**src/rtl/fetch_issue_ctrl_pkg.sv**
```systemverilog
// Shared types and ISA constants for the fetch/issue controller and its decoder.
package pc_pkg;

    // Branch control handed to the PC.
    typedef enum logic [1:0] {
        BR_NEXT = 2'b00,
        BR_ABS  = 2'b01,
        BR_REL3 = 2'b10,
        BR_REL6 = 2'b11
    } branch_t;

    // Controller states.
    typedef enum logic [1:0] {
        IDLE,
        FETCH,
        ISSUE,
        HALTED
    } fi_state_t;

    // Opcode prefixes of the fixed 9-bit ISA.
    localparam logic [1:0] OPC_JMP = 2'b10;   // [8:7]
    localparam logic [2:0] OPC_BR6 = 3'b111;  // [8:6]
    localparam logic [2:0] OPC_SYS = 3'b110;  // [8:6], HALT / BR3 / NOP
    localparam logic [8:0] OP_HALT = 9'b110111111;

    // True when the word is the HALT instruction.
    function automatic logic f_is_halt(input logic [8:0] instr);
        return (instr == OP_HALT);
    endfunction

endpackage

```
**src/rtl/fetch_issue_ctrl_decoder.sv**
```systemverilog
// Combinational decode of a 9-bit instruction into raw PC branch controls.
module instr_decoder
    import pc_pkg::*;
(
    input  logic [8:0] i_instr,
    output branch_t    o_branch,
    output logic [6:0] o_seven,
    output logic [2:0] o_three,
    output logic [5:0] o_six,
    output logic       o_is_halt
);

    // Decode opcode; fields not used by the decoded type stay zero.
    always_comb begin
        o_branch  = BR_NEXT;
        o_seven   = '0;
        o_three   = '0;
        o_six     = '0;
        o_is_halt = 1'b0;
        if (i_instr[8]) begin
            if (i_instr[8:7] == OPC_JMP) begin
                o_branch = BR_ABS;
                o_seven  = i_instr[6:0];
            end else if (i_instr[8:6] == OPC_BR6) begin
                o_branch = BR_REL6;
                o_six    = i_instr[5:0];
            end else if (f_is_halt(i_instr)) begin
                o_is_halt = 1'b1;
            end else if (!i_instr[5]) begin
                o_branch = BR_REL3;
                o_three  = i_instr[2:0];
            end
        end
    end

endmodule

```
**src/rtl/fetch_issue_ctrl.sv**
```systemverilog
// Fetch/issue controller feeding the PC: captures the instruction word,
// issues it to execute over valid/ready and gates PC advance.
module fetch_issue_ctrl
    import pc_pkg::*;
#(
    parameter int unsigned IW    = 9,
    parameter int unsigned CNT_W = 16
) (
    input  logic             clk,
    input  logic             reset,
    input  logic             start,
    input  logic             imem_valid,
    input  logic [IW-1:0]    imem_rdata,
    input  logic             ex_ready,
    output logic             ex_valid,
    output logic [IW-1:0]    instr_q,
    output logic [1:0]       branchType,
    output logic [6:0]       sevenBitAddress,
    output logic [2:0]       threeBitOffset,
    output logic [5:0]       sixBitOffset,
    output logic             pc_step,
    output logic             pc_reset,
    output logic             done,
    output logic [CNT_W-1:0] inst_count
);

    fi_state_t        r_state;
    fi_state_t        w_state_nxt;
    logic [IW-1:0]    r_instr;
    logic [CNT_W-1:0] r_inst_count;
    branch_t          w_branch;
    logic             w_is_halt;
    logic             w_handshake;

    instr_decoder u_dec (
        .i_instr   (r_instr),
        .o_branch  (w_branch),
        .o_seven   (sevenBitAddress),
        .o_three   (threeBitOffset),
        .o_six     (sixBitOffset),
        .o_is_halt (w_is_halt)
    );

    // Outputs derived from state so reset takes effect in the same cycle.
    always_comb begin
        ex_valid    = (r_state == ISSUE);
        w_handshake = ex_valid && ex_ready;
        pc_step     = w_handshake && !w_is_halt;
        pc_reset    = (r_state == IDLE);
        done        = (r_state == HALTED);
        instr_q     = r_instr;
        branchType  = w_branch;
        inst_count  = r_inst_count;
    end

    // Next-state logic.
    always_comb begin
        w_state_nxt = r_state;
        case (r_state)
            IDLE:    if (start)       w_state_nxt = FETCH;
            FETCH:   if (imem_valid)  w_state_nxt = ISSUE;
            ISSUE:   if (w_handshake) w_state_nxt = w_is_halt ? HALTED : FETCH;
            HALTED:  if (start)       w_state_nxt = IDLE;
            default:                  w_state_nxt = IDLE;
        endcase
    end

    // State register.
    always_ff @(posedge clk or negedge reset) begin
        if (!reset) r_state <= IDLE;
        else        r_state <= w_state_nxt;
    end

    // Instruction capture; held through ISSUE so decoded fields stay stable.
    always_ff @(posedge clk or negedge reset) begin
        if (!reset)                               r_instr <= '0;
        else if (r_state == FETCH && imem_valid)  r_instr <= imem_rdata;
    end

    // Retired-instruction counter, cleared on program start, saturating.
    always_ff @(posedge clk or negedge reset) begin
        if (!reset) begin
            r_inst_count <= '0;
        end else if (r_state == IDLE && start) begin
            r_inst_count <= '0;
        end else if (pc_step && r_inst_count != '1) begin
            r_inst_count <= r_inst_count + CNT_W'(1);
        end
    end

endmodule

```
**config.mk**
```make
export PLATFORM = ihp-sg13g2
export DESIGN_NAME = fetch_issue_ctrl
export DESIGN_NICKNAME = d
export VERILOG_FILES = /design/src/rtl/fetch_issue_ctrl_pkg.sv /design/src/rtl/fetch_issue_ctrl_decoder.sv /design/src/rtl/fetch_issue_ctrl.sv
export SDC_FILE = /design/constraint.sdc
export NUM_CORES = 1
export LEC_CHECK = 0
export ABC_CLOCK_PERIOD_IN_PS = 2400
export BUFFER_PORTS_ARGS = -buffer_cell sg13g2_buf_2
export CORE_UTILIZATION = 30
export CTS_BUF_LIST = sg13g2_buf_8 sg13g2_buf_16
export CTS_CLUSTER_SIZE = 4
export DETAILED_ROUTE_END_ITERATION = 10
export HOLD_SLACK_MARGIN = 0.03
export PLACE_DENSITY_LB_ADDON = 0.05
export SYNTH_ARGS = -nofsm -noshare
export SYNTH_HDL_FRONTEND = slang
export SYNTH_SLANG_ARGS = --single-unit
```
**constraint.sdc**
```tcl
create_clock -name clk -period 2.4 [get_ports clk]
set_clock_uncertainty 0.2 [all_clocks]
set_input_delay 0.48 -clock clk [delete_from_list [all_inputs] [get_ports clk]]
set_output_delay 0.48 -clock clk [all_outputs]
set_load 0.02 [all_outputs]
```
After elaboration in Yosys (flattened, before gate mapping)

Cells that the tools add are included.

Bits in registers: 27
Output and inout port bits: 47

$add $sub $neg: 1
Eq/ne operators: 11
Multiplexer cells: 27
Reduce and logical (&&, ||, !) cells: 9

Operators by type and width:

| operator                                                         | count |
|---|---|
| 16-bit 2-to-1 mux                                                | 2 |
| 2-bit 2-to-1 mux                                                 | 10 |
| 6-bit 2-to-1 mux                                                 | 3 |
| 16-bit by 1-bit adder with 16-bit output (second input constant) | 1 |
| 16-bit != test (second input constant)                           | 1 |
| 3-bit 2-to-1 mux                                                 | 5 |
| 7-bit 2-to-1 mux                                                 | 2 |
| 9-bit == test (second input constant)                            | 1 |
| 2-bit case mux with 4 select lines                               | 1 |
| 2-bit == test (second input constant)                            | 3 |
| 2-bit != test (second input constant)                            | 3 |
| 1-bit logical AND                                                | 5 |
| 1-bit 2-to-1 mux                                                 | 4 |
| 4-bit AND reduction                                              | 1 |
| 3-bit == test (second input constant)                            | 1 |
| 2-bit by 1-bit == test with 1-bit output (second input constant) | 1 |
| 2-bit zero test                                                  | 1 |
| 2-bit by 1-bit != test with 1-bit output (second input constant) | 1 |
| 2-bit nonzero test                                               | 1 |
| 1-bit zero test                                                  | 1 |

Logic depth before layout (Yosys ltp)

Gate-level depths: netlist of run 1.

Word-level depth: 10
Depth in mapped cells: 5
Mapped depth without buffers: 5

By module

Synthesis of run 1 repeated with hierarchy kept, for this count alone.

Cells, all modules: 190
Area, all modules: 3006.3 µm²

Modules (own cells, without submodules):

| module           | instances | cells each | area an instance (µm²) |
|---|---|---|---|
| fetch_issue_ctrl | 1         | 159        | 2725.0 |
| instr_decoder    | 1         | 31         | 281.2 |

Worst setup path after synthesis of run 1

Ideal clock, no wire load.

Kind: register to output
Start point: register r_state[1]
End point: output pc_step
Arrival time: 0.808 ns
Required time: 1.720 ns
Slack: 0.912 ns
Stages on the path, launching flop included: 4
Cell sequence: dfrbpq_1 > nor2b_1 > nand2_1 > nor2_2

Word-level cells in the longest chain between the ends: 3

Ends and longest elaborated chain:

| element                  | RTL line               | RTL |
|---|---|---|
| start: declaration       | fetch_issue_ctrl.sv:27 | `fi_state_t r_state;` |
| start signal: assignment | fetch_issue_ctrl.sv:71 | `else r_state <= w_state_nxt;` |
| 2-bit == test            | fetch_issue_ctrl.sv:46 | `ex_valid = (r_state == ISSUE);` |
| net ex_valid             | fetch_issue_ctrl.sv:15 | `output logic ex_valid,` |
| 1-bit logical AND        | fetch_issue_ctrl.sv:47 | `w_handshake = ex_valid && ex_ready;` |
| 1-bit logical AND        | fetch_issue_ctrl.sv:48 | `pc_step = w_handshake && !w_is_halt;` |
| end: declaration         | fetch_issue_ctrl.sv:21 | `output logic pc_step,` |

The timed path passes the listed nets, and every way through them passes these cells.

Worst setup path in the final report of run 1

Start point: register r_instr[8], in the netlist instr_q[8]
End point: output pc_step

Word-level cells in the longest chain between the ends: 7
Elaborated cells between the ends (all ways): 9
Those cells by class: eq/ne (3); mux (4); reduce/logical (2)

Ends and longest elaborated chain:

| element                  | RTL line                       | RTL |
|---|---|---|
| start: declaration       | fetch_issue_ctrl.sv:29         | `logic [IW-1:0] r_instr;` |
| start signal: assignment | fetch_issue_ctrl.sv:77         | `else if (r_state == FETCH && imem_valid) r_instr <= imem_rdata;` |
| 9-bit == test            | fetch_issue_ctrl_pkg.sv:28     | `return (instr == OP_HALT);` |
| 1-bit 2-to-1 mux         | fetch_issue_ctrl_decoder.sv:27 | `end else if (f_is_halt(i_instr)) begin` |
| 1-bit 2-to-1 mux         | fetch_issue_ctrl_decoder.sv:24 | `end else if (i_instr[8:6] == OPC_BR6) begin` |
| 1-bit 2-to-1 mux         | fetch_issue_ctrl_decoder.sv:21 | `if (i_instr[8:7] == OPC_JMP) begin` |
| 1-bit 2-to-1 mux (*)     | fetch_issue_ctrl_decoder.sv:20 | `if (i_instr[8]) begin` |
| 1-bit zero test (*)      | fetch_issue_ctrl.sv:48         |  |
| 1-bit logical AND (*)    | fetch_issue_ctrl.sv:48         |  |

Mark *: on every way between the ends. The rest lies on a longest branch, timed or not.

==> results of run 1 <==
==> cell usage in the layout, fill, tap and decap left out, types with 7 or more instances in the layout <==
cell	Yosys	layout
dfrbpq_1	27	27
nand4_1	8	8
nand2_1	11	11
and2_1	24	24
buf_2	0	60
mux2_1	15	15
nor2b_1	7	7
nor2_1	14	14
inv_1	6	7
==> cells in the mapped netlist, drive strengths merged <==
cell     n  share of area, %
a21oi    5               1.7
a221oi   2               1.1
and2    24               8.2
and3     2              0.95
and4     4               2.3
buf      2              0.55
dfrbpq  27                50
inv      6               1.2
mux2    15                10
nand2   11               3.0
nand2b   4               1.4
nand3    5               1.7
nand4    8               3.3
nor2    15               4.2
nor2b    7               2.4
nor3     2              0.68
nor4     3               2.0
o21ai    5               1.7
or2      1              0.41
or3      1              0.48
or4      1              0.55
xnor2    1              0.55
xor2     3               1.6
==> registers in the layout (all words and copies together), names as in the netlist <==
signal      flops
inst_count     16
instr_q         9
r_state         2
==> through the flow <==
stage                     cells  hold slack, ns  area (um^2)  power (mW)  setup WS (ns)
after floorplan             154          0.1286         2660       1.173         0.9123
after global placement      217          0.1100         3226       1.402         0.7890
after detailed placement    217          0.1098         3226       1.414         0.7571
after CTS                   223          0.1226         3349       1.679         0.5890
after global routing        223          0.1418         3349       1.750         0.5091
final                       223          0.1145         3349       1.652         0.6332
==> logic make-up (layout without fill, tap and decap cells) <==
kind of cell	count (synthesis)	after routing	share of synthesized area [%]
simple gates	88	88	31.58
xor+xnor	4	4	2.183
compound gates	12	12	4.502
mux	15	15	10.23
buf+inv	8	77	1.774
flops	27	27	49.73
==> worst max-delay path, stage by stage (launching register included) <==
cell and delay, ns:
dfrbpq_1 0.22, nand2_1 0.15, nor4_2 0.30, nor2_2 0.14, buf_2 0.13
==> power groups by stage <==
stage / combinational [mW] / sequential (mW) / clock [mW]
after global routing: 0.594 / 0.870 / 0.286
after floorplan: 0.288 / 0.885 / 0
final: 0.545 / 0.848 / 0.259
after detailed placement: 0.555 / 0.858 / 0
after global placement: 0.554 / 0.848 / 0
after CTS: 0.558 / 0.852 / 0.270
==> area by class of cell <==
class / instances / area (um^2) / share of cell area (%)
clock buffer: 5 / 117.9 / 3.521
clock inverter: 1 / 5.443 / 0.1625
inverter: 6 / 32.66 / 0.9751
multi-input combinational: 119 / 1290 / 38.52
sequential: 27 / 1323 / 39.49
timing repair buffer: 65 / 580.6 / 17.33
==> per-layer routing <==
layer | share of wire (%) | vias up | GRT usage, %
Metal1 | - | 694 | -
Metal2 | 55 | 558 | 12.87
Metal3 | 44 | 8 | 8.397
Metal4 | 0.61 | 0 | 0
Metal5 | 0 | - | 0
==> worst paths after layout <==
kind	cells after the start	endpoint	slack [ns]
max	4	pc_step	0.63
min	2	inst_count[10]$_DFFE_PN0P_	0.11
max reg2reg	5	inst_count[12]$_DFFE_PN0P_	0.92
min reg2reg	2	inst_count[10]$_DFFE_PN0P_	0.11
max in group asynchronous	2	instr_q[4]$_DFFE_PN0P_	1.34
min in group asynchronous	1	instr_q[8]$_DFFE_PN0P_	0.35
==> results.md, run 1 <==
- Status: complete, no violations
- Post-DP HPWL: approximately 5000 um
- GR Overflow Total: 0
- Cells after Synth: roughly 150
- Max IR drop VDD: roughly 3.4 mV
- TAP cells: 0
- Fin util: slightly below 40%
- Critical Path RT: roughly 1.7 ns
- Largest net degree at the start of global routing: 9
- Static Leak: between 300 and 400 nW
- Worst min path class: register to register
- Initial Utilization: between 30% and 40%
- Skew-Pair Late Insertion Delay: between 0.1 and 0.15 ns
- Fraction of layout cells with a size suffix above 1: 31.84%
- Die Y: 129.2 um
- Cell variety after synth: 26
- # IOs: 61
- CP max FO: 6
- Core region area: around 8500 um^2
- Metal4 WL: roughly 37 um
- Power Density: approximately 500 nW/um^2
- Nets: 238
- Filler instances: approximately 570
- Worst-path clk slew: 0.03 ns
- Setup Crit Path Kind: register to output port
- Number of synthesized register bits: 27
- Synth-to-Final Area Change: 25.92%
- Sinks on the clock net: 27
- Drt pass-1 iters: 4
- Vias per cell: approximately 5.7
- PortBufs: 60
- CP Launch Type: register
- Peak Freq: between 500 and 600 MHz
- Ant. Diodes: 0
- DR WL Metal3: 2671 um
- Cell Rows: 24
- Syn nets: between 150 and 200
- Vias in the first global route: ~1400
- First-pass GRT wire length: ~9400 um
- Die X: 129.2 um
- Via Count: between 1000 and 1500
- Postcts setup bufs: 0
- Hold Fails Final Rpt: 0
- Worst slew margin: between 80% and 90%
- Initial drt markers: a little over 80
- Logic gate share of total power: 33.0%
- Final Max Slew Viols: 0
- Worst endpoint data arrival time: approximately 1.1 ns
- CTS Root Cell: buf_8
- Clk buf depth: 2
- GRT Total Usage: 5.188%
- Flop pwr share: approximately half
- Setup tns final: 0 ns
- Cts bufs inserted: 5
- Worst-Margin Slew: 0.3078 ns
- Final period util: approximately three quarters
- HP Start: inst_count[10]$_DFFE_PN0P_
- Switching power total: between 0.4 and 0.5 mW
- Resized cells post-CTS: 0
- Wire length on Metal2: between 3000 and 4000 um
- Final wirelength: 6050 um
- Max-fanout violation count: 0
- R2r startpoint: inst_count[7]$_DFFE_PN0P_
- Max_cap viols: 0
- Detailed-route DRC error count: 0
- Setup crit end kind: output port
- RSZ-0062 raised after global routing: false
- Power Internal: around 1.2 mW
- CTS tree: done
- Clock power frac: about 16%
- Number of routed nets with antenna violations: 0
- Wire per inst: 27.13 um
- Post-synthesis instance area: between 2000 and 3000 um^2
- CTS Hold Bufs: 0
- Initial antenna violation count: 0
- GPL Wtd Cong: around 0.53
- Yosys warnings: 1
- Critical path startpoint: instr_q[8]$_DFFE_PN0P_
- Full die area: ~17000 um^2
- H-Tree Depth: 2
- Endpoints failing setup: 0
- Final min period: roughly 1.8 ns
- Switching share of total power: between 20% and 30%
- Avg Inst Size Synth: about 17 um^2
- Seq/Total Area, Yosys: about half
No activity file was read; power rests on OpenSTA's default activity.
==> run 2: changes to the inputs <==
ABC_CLOCK_PERIOD_IN_PS = 1850   (was 2400)
clock period = 1.85 ns   (was 2.4 ns; I/O delays follow)
==> run 2 against run 1 <==
Effect of this change:
- critical path depth unchanged
- combinational power increased by 32%
- design area increased by 0.22%
- sequential share of layout area decreased by 0.085 points
- via count increased by 4.5%
- critical endpoint unchanged
- highest routed layer unchanged
==> results.md, run 2 (synthesis gave the netlist of run 1 again) <==
- Initial Utilization: around 31%
- Peak Freq: slightly below 600 MHz
- Worst endpoint data arrival time: between 1 and 1.5 ns
- Initial antenna violation count: 0
- Max IR drop VDD: roughly 3.6 mV
- Vias in the first global route: 1417
- Endpoints failing setup: 0
- Cell Rows: 24
- Final min period: 1.725 ns
- Setup Crit Path Kind: register to output port
- Clk buf depth: 2
- First-pass GRT wire length: 9691 um
- Postcts setup bufs: 0
- Placed cell count: around 220
- Worst slew margin: slightly below 90%
- Clock power frac: between 10% and 20%
- Hold Fails Final Rpt: 0
- Worst-path clk slew: roughly 0.03 ns
- GPL Wtd Cong: 0.5324
- Vias per cell: a little under 6
- CP max FO: 6
- CTS Root Cell: buf_8
- Sinks on the clock net: 27
- Power Internal: ~1.5 mW
- Nets: approximately 240
- Max Used Layer: Metal4
- Initial drt markers: between 90 and 100
- DR WL Metal3: 2830 um
- Logic gate share of total power: between 30% and 40%
- Power Density: ~640 nW/um^2
- # IOs: between 60 and 70
- Number of flip-flops under the largest register name: 16
- Setup tns final: 0 ns
- Static Leak: roughly 330 nW
- H-Tree Depth: 2
- Final Max Slew Viols: 0
- Final period util: 93.25%
- Largest net degree at the start of global routing: 9
- GR Overflow Total: 0
- Resized cells post-CTS: 0
- Max_cap viols: 0
- Switching share of total power: between 30% and 40%
- Critical Path RT: between 1 and 1.5 ns
- Die X: 129.2 um
- CTS tree: done
- Filler instances: roughly 570
- Detailed-route DRC error count: 0
- Synth-to-Final Area Change: 26.19%
- Switching power total: roughly 0.65 mW
- Commonest non-fill, non-tap cells in the layout: 60 x buf_2, 27 x dfrbpq_1, 24 x and2_1, 15 x mux2_1, 14 x nor2_1
- Worst min path class: register to register
- Fraction of layout cells with a size suffix above 1: a little under a third
- Hold path depth: 2
- GRT Total Usage: under 10%
- Power, Total: 2.163 mW
- Wire length on Metal2: about 3500 um
- Metal4 WL: slightly below 40 um
- Status: complete, no violations
- Ant. Diodes: 0
- Number of routed nets with antenna violations: 0
- Wire per inst: about 29 um
- Skew-Pair Late Insertion Delay: roughly 0.15 ns
- Drt pass-1 iters: 4
- Cts bufs inserted: 5
- Die Y: ~130 um
- Commonest non-fill, non-tap cell in the layout: buf_2
- PortBufs: 60
- Post-DP HPWL: 5206 um
- Max-fanout violation count: 0
- Via Count: ~1300
- Setup crit end kind: output port
- TAP cells: 0
- Flop pwr share: between 50% and 60%
- Final wirelength: roughly 6400 um
- Core region area: 8491 um^2
- Full die area: between 15000 and 20000 um^2
- RSZ-0062 raised after global routing: false
- R2r worst-path depth: 5
- CTS Hold Bufs: 0
- Worst-Margin Slew: 0.3121 ns
- Post-Layout Cell Count: ~220
- CP Launch Type: register
## run 2: changes by cell type in the layout (fill, tap and decap cells not counted), sizes merged
cell  change
buf       +1
## run 2: final timing paths
path	from	to	slack [ns]
min in group asynchronous	reset	instr_q[8]$_DFFE_PN0P_	0.27
max in group asynchronous	reset	instr_q[2]$_DFFE_PN0P_	0.88
worst min register to register	inst_count[10]$_DFFE_PN0P_	inst_count[10]$_DFFE_PN0P_	0.11
worst min-delay path	inst_count[10]$_DFFE_PN0P_	inst_count[10]$_DFFE_PN0P_	0.11
worst max-delay path	instr_q[8]$_DFFE_PN0P_	pc_step	0.12
worst max register to register	r_state[1]$_DFFE_PN0P_	inst_count[8]$_DFFE_PN0P_	0.34
## run 2: worst max-delay path, stage by stage (launching register included)
cell,delay (ns)
dfrbpq_1,0.23
nand2_1,0.16
nor4_2,0.33
nor2_2,0.16
buf_2,0.13
## run 2: power groups by stage
stage          sequential (mW)  combinational, mW  clock [mW]
2_1_floorplan             1.15              0.374           0
3_3_place_gp              1.10              0.724           0
3_5_place_dp              1.11              0.732           0
4_1_cts                   1.10              0.733       0.348
5_1_grt                   1.13              0.784       0.373
6_report                  1.10              0.720       0.338
## run 2: per-layer routing
layer / vias to the layer above / global-route usage (%)
Metal1: 701 / -
Metal2: 606 / 13.50
Metal3: 10 / 8.726
Metal4: 0 / 0
Metal5: - / 0
## run 2: through the flow
step | setup slack, ns | hold WS, ns | instance area, um^2 | util, %
2_1_floorplan | 0.3700 | 0.1286 | 2660 | -
3_3_place_gp | 0.3190 | 0.1163 | 3233 | 38.08
3_5_place_dp | 0.2875 | 0.1052 | 3233 | 38.08
4_1_cts | 0.1199 | 0.1160 | 3357 | 39.53
5_1_grt | 0.004098 | 0.1464 | 3357 | 39.53
6_report | 0.1249 | 0.1091 | 3357 | 39.53
## run 2: layout make-up
| class | count | area [um^2] | area share [%] |
|---|---|---|---|
| Timing Repair Buffer | 66 | 587.9 | 17.51 |
| Inverter | 6 | 32.66 | 0.9730 |
| Multi-Input combinational cell | 119 | 1290 | 38.43 |
| Clock buffer | 5 | 117.9 | 3.514 |
| Sequential cell | 27 | 1323 | 39.41 |
| Clock inverter | 1 | 5.443 | 0.1622 |
==> run 3: changes to the inputs <==
SYNTH_HIERARCHICAL = 1   (was not set)
==> run 3 against run 2 <==
Effect of this change:
- non-clock buffer count up 9
- highest routed layer is now Metal5
- utilization down 1.8 points
- synthesized cell count up 23%
- largest cell class is now multi-input gates
- critical path depth up 1
- combinational power up 22%
- worst setup slack better by 0.093 ns
==> results.md, run 3 <==
- Share of the synthesized area in the top cell type: between 40% and 50%
- Cts bufs inserted: 5
- Syn nets: ~200
- RR Endpoint: inst_count[2]$_DFFE_PN0P_
- Hold path depth: 2
- H-Tree Depth: 2
- Commonest non-fill, non-tap cells in the layout: 61 x buf_2, 27 x dfrbpq_1, 22 x and2_1
- Number of routed nets with antenna violations: 0
- Seq/Total Area, Yosys: a little over two fifths
- Wire per inst: about 27 um
- Avg Inst Size Synth: ~16 um^2
- Initial antenna violation count: 0
- Cell Rows: 26
- Worst endpoint data arrival time: about 1.1 ns
- Worst-Margin Slew: 0.3450 ns
- Number of flip-flops under the largest register name: 16
- Detailed-route DRC error count: 0
- Sinks on the clock net: 27
- Critical Path RT: 1.28 ns
- Number of synthesized register bits: 27
- Setup Crit Path Kind: register to output port
- Synth-to-Final Area Change: 23.11%
- HP Start: inst_count[10]$_DFFE_PN0P_
- Cells after Synth: 190
- Filler instances: around 660
- Final period util: approximately nine tenths
- Post-synthesis instance area: approximately 3000 um^2
- Nets: roughly 280
- First-pass GRT wire length: 11170 um
- Ant. Diodes: 0
- GRT Total Usage: 5.408%
- Core region area: around 9800 um^2
- Vias per cell: 6.034
- Full die area: 18250 um^2
- Postcts setup bufs: 0
- CTS Root Cell: buf_8
- # IOs: 61
- Yosys warnings: 4
- Die X: ~140 um
- Initial drt markers: 52
- Max IR drop VDD: 5.232 mV
- CTS Hold Bufs: 0
- Synth area leaders: dfrbpq_1 44%, mux2_1 9.7%, and2_1 6.6%
- Most frequent cell after synthesis: dfrbpq_1
- CTS tree: done
- Yosys top cell by area: dfrbpq_1
- Endpoints failing setup: 0
- Die Y: 135.1 um
- Vias in the first global route: roughly 1700
- Via Count: between 1500 and 2000
- Power, Total: roughly 2.4 mW
- Cell variety after synth: 28
- Drt pass-1 iters: 5
- Hold Fails Final Rpt: 0
- PortBufs: 60
- Setup tns final: 0 ns
- GPL Wtd Cong: about 0.47
- GR Overflow Total: 0
- Fraction of layout cells with a size suffix above 1: 27.27%
- Final Max Slew Viols: 0
- Static Leak: a little under 400 nW
- CP Launch Type: register
- R2r startpoint: instr_q[7]$_DFFE_PN0P_
- Main synth FF type: dfrbpq_1
- Max-fanout violation count: 0
- Hold EP: inst_count[10]$_DFFE_PN0P_
- Skew-Pair Late Insertion Delay: 0.14 ns
- CP max FO: 7
- Post-DP HPWL: about 5700 um
- Worst min path class: register to register
- Largest net degree at the start of global routing: 9
- Initial Utilization: a little under a third
- Final min period: 1.632 ns
- Setup crit end kind: output port
- R2r worst-path depth: 8
- TAP cells: 0
- Reg-to-reg slack, setup: around 0.3 ns
- Worst-path clk slew: 0.03 ns
- Commonest non-fill, non-tap cell in the layout: buf_2
- Most common library cells after synthesis: 27 x dfrbpq_1, 22 x and2_1, 16 x mux2_1, 16 x nand3_1, 15 x inv_1
- Max_cap viols: 0
- Worst slew margin: a little under nine tenths
- Resized cells post-CTS: 0
- RSZ-0062 raised after global routing: false
- Power Density: ~640 nW/um^2
- Peak Freq: a little over 600 MHz
- Final wirelength: between 7000 and 8000 um
- Status: complete, no violations
- Clk buf depth: 2
[run 3: cell count changes in the layout (fill, tap and decap cells not counted), sizes merged, moves of 3 or more]
cell,delta
xor2,-3
or4,+3
a22oi,+5
nand3,+11
and4,-3
nor4,+4
buf,+9
inv,+9
[run 3: cell type report]
type | instances | area, um^2 | area share [%]
Clock buffer | 5 | 117.9 | 3.186
Multi-Input combinational cell | 141 | 1519 | 41.03
Timing Repair Buffer | 75 | 655.0 | 17.70
Inverter | 15 | 81.65 | 2.206
Clock inverter | 1 | 5.443 | 0.1471
Sequential cell | 27 | 1323 | 35.74
[run 3: power breakdown]
part           switching (mW)  internal, mW
registers               0.140          1.01
logic                   0.499         0.382
clock network           0.143         0.201
total                   0.782          1.59
[run 3: worst max-delay path by stage]
stage	from	endpoint	slack (ns)	cells after the start
floorplan	instr_q[6]$_DFFE_PN0P_	inst_count[9]$_DFFE_PN0P_	0.37	7
global route	instr_q[7]$_DFFE_PN0P_	pc_step	0.12	5
global placement	instr_q[7]$_DFFE_PN0P_	inst_count[0]$_DFFE_PN0P_	0.30	8
detailed placement	instr_q[7]$_DFFE_PN0P_	inst_count[2]$_DFFE_PN0P_	0.29	8
finish	instr_q[7]$_DFFE_PN0P_	pc_step	0.22	5
CTS	instr_q[7]$_DFFE_PN0P_	pc_step	0.20	5
[run 3: logic make-up after synthesis]
kind of cell | Yosys count | synth area share, %
AO/OA/AOI/OAI | 19 | 6.572
buffers and inverters | 22 | 5.492
flip-flops | 27 | 44.00
multiplexers | 16 | 9.657
AND/OR/NAND/NOR | 106 | 34.28
[run 3: critical path, stage by stage (launching register included)]
cell and delay [ns]:
dfrbpq_1 0.24, nand3_1 0.17, nor4_2 0.20, nand2b_1 0.13
nor2_1 0.07, buf_2 0.11
[run 3: per-layer routing]
metal | global-route usage (%) | vias up | routed length [um]
Metal3 | 9.006 | 22 | 3435
Metal1 | - | 843 | -
Metal5 | 0 | - | 14
Metal4 | 0 | 8 | 46
Metal2 | 13.06 | 720 | 3644
[run 3: through the flow]
step           instances  hold WS (ns)  util [%]  setup slack, ns  area [um^2]
6_report             264        0.1419     37.72           0.2179         3701
2_1_floorplan        190        0.1261         -           0.3670         3006
4_1_cts              264        0.1442     37.72           0.1955         3701
5_1_grt              264        0.1754     37.72           0.1197         3701
3_5_place_dp         258        0.1312     36.46           0.2918         3578
3_3_place_gp         258        0.1335     36.46           0.3021         3578
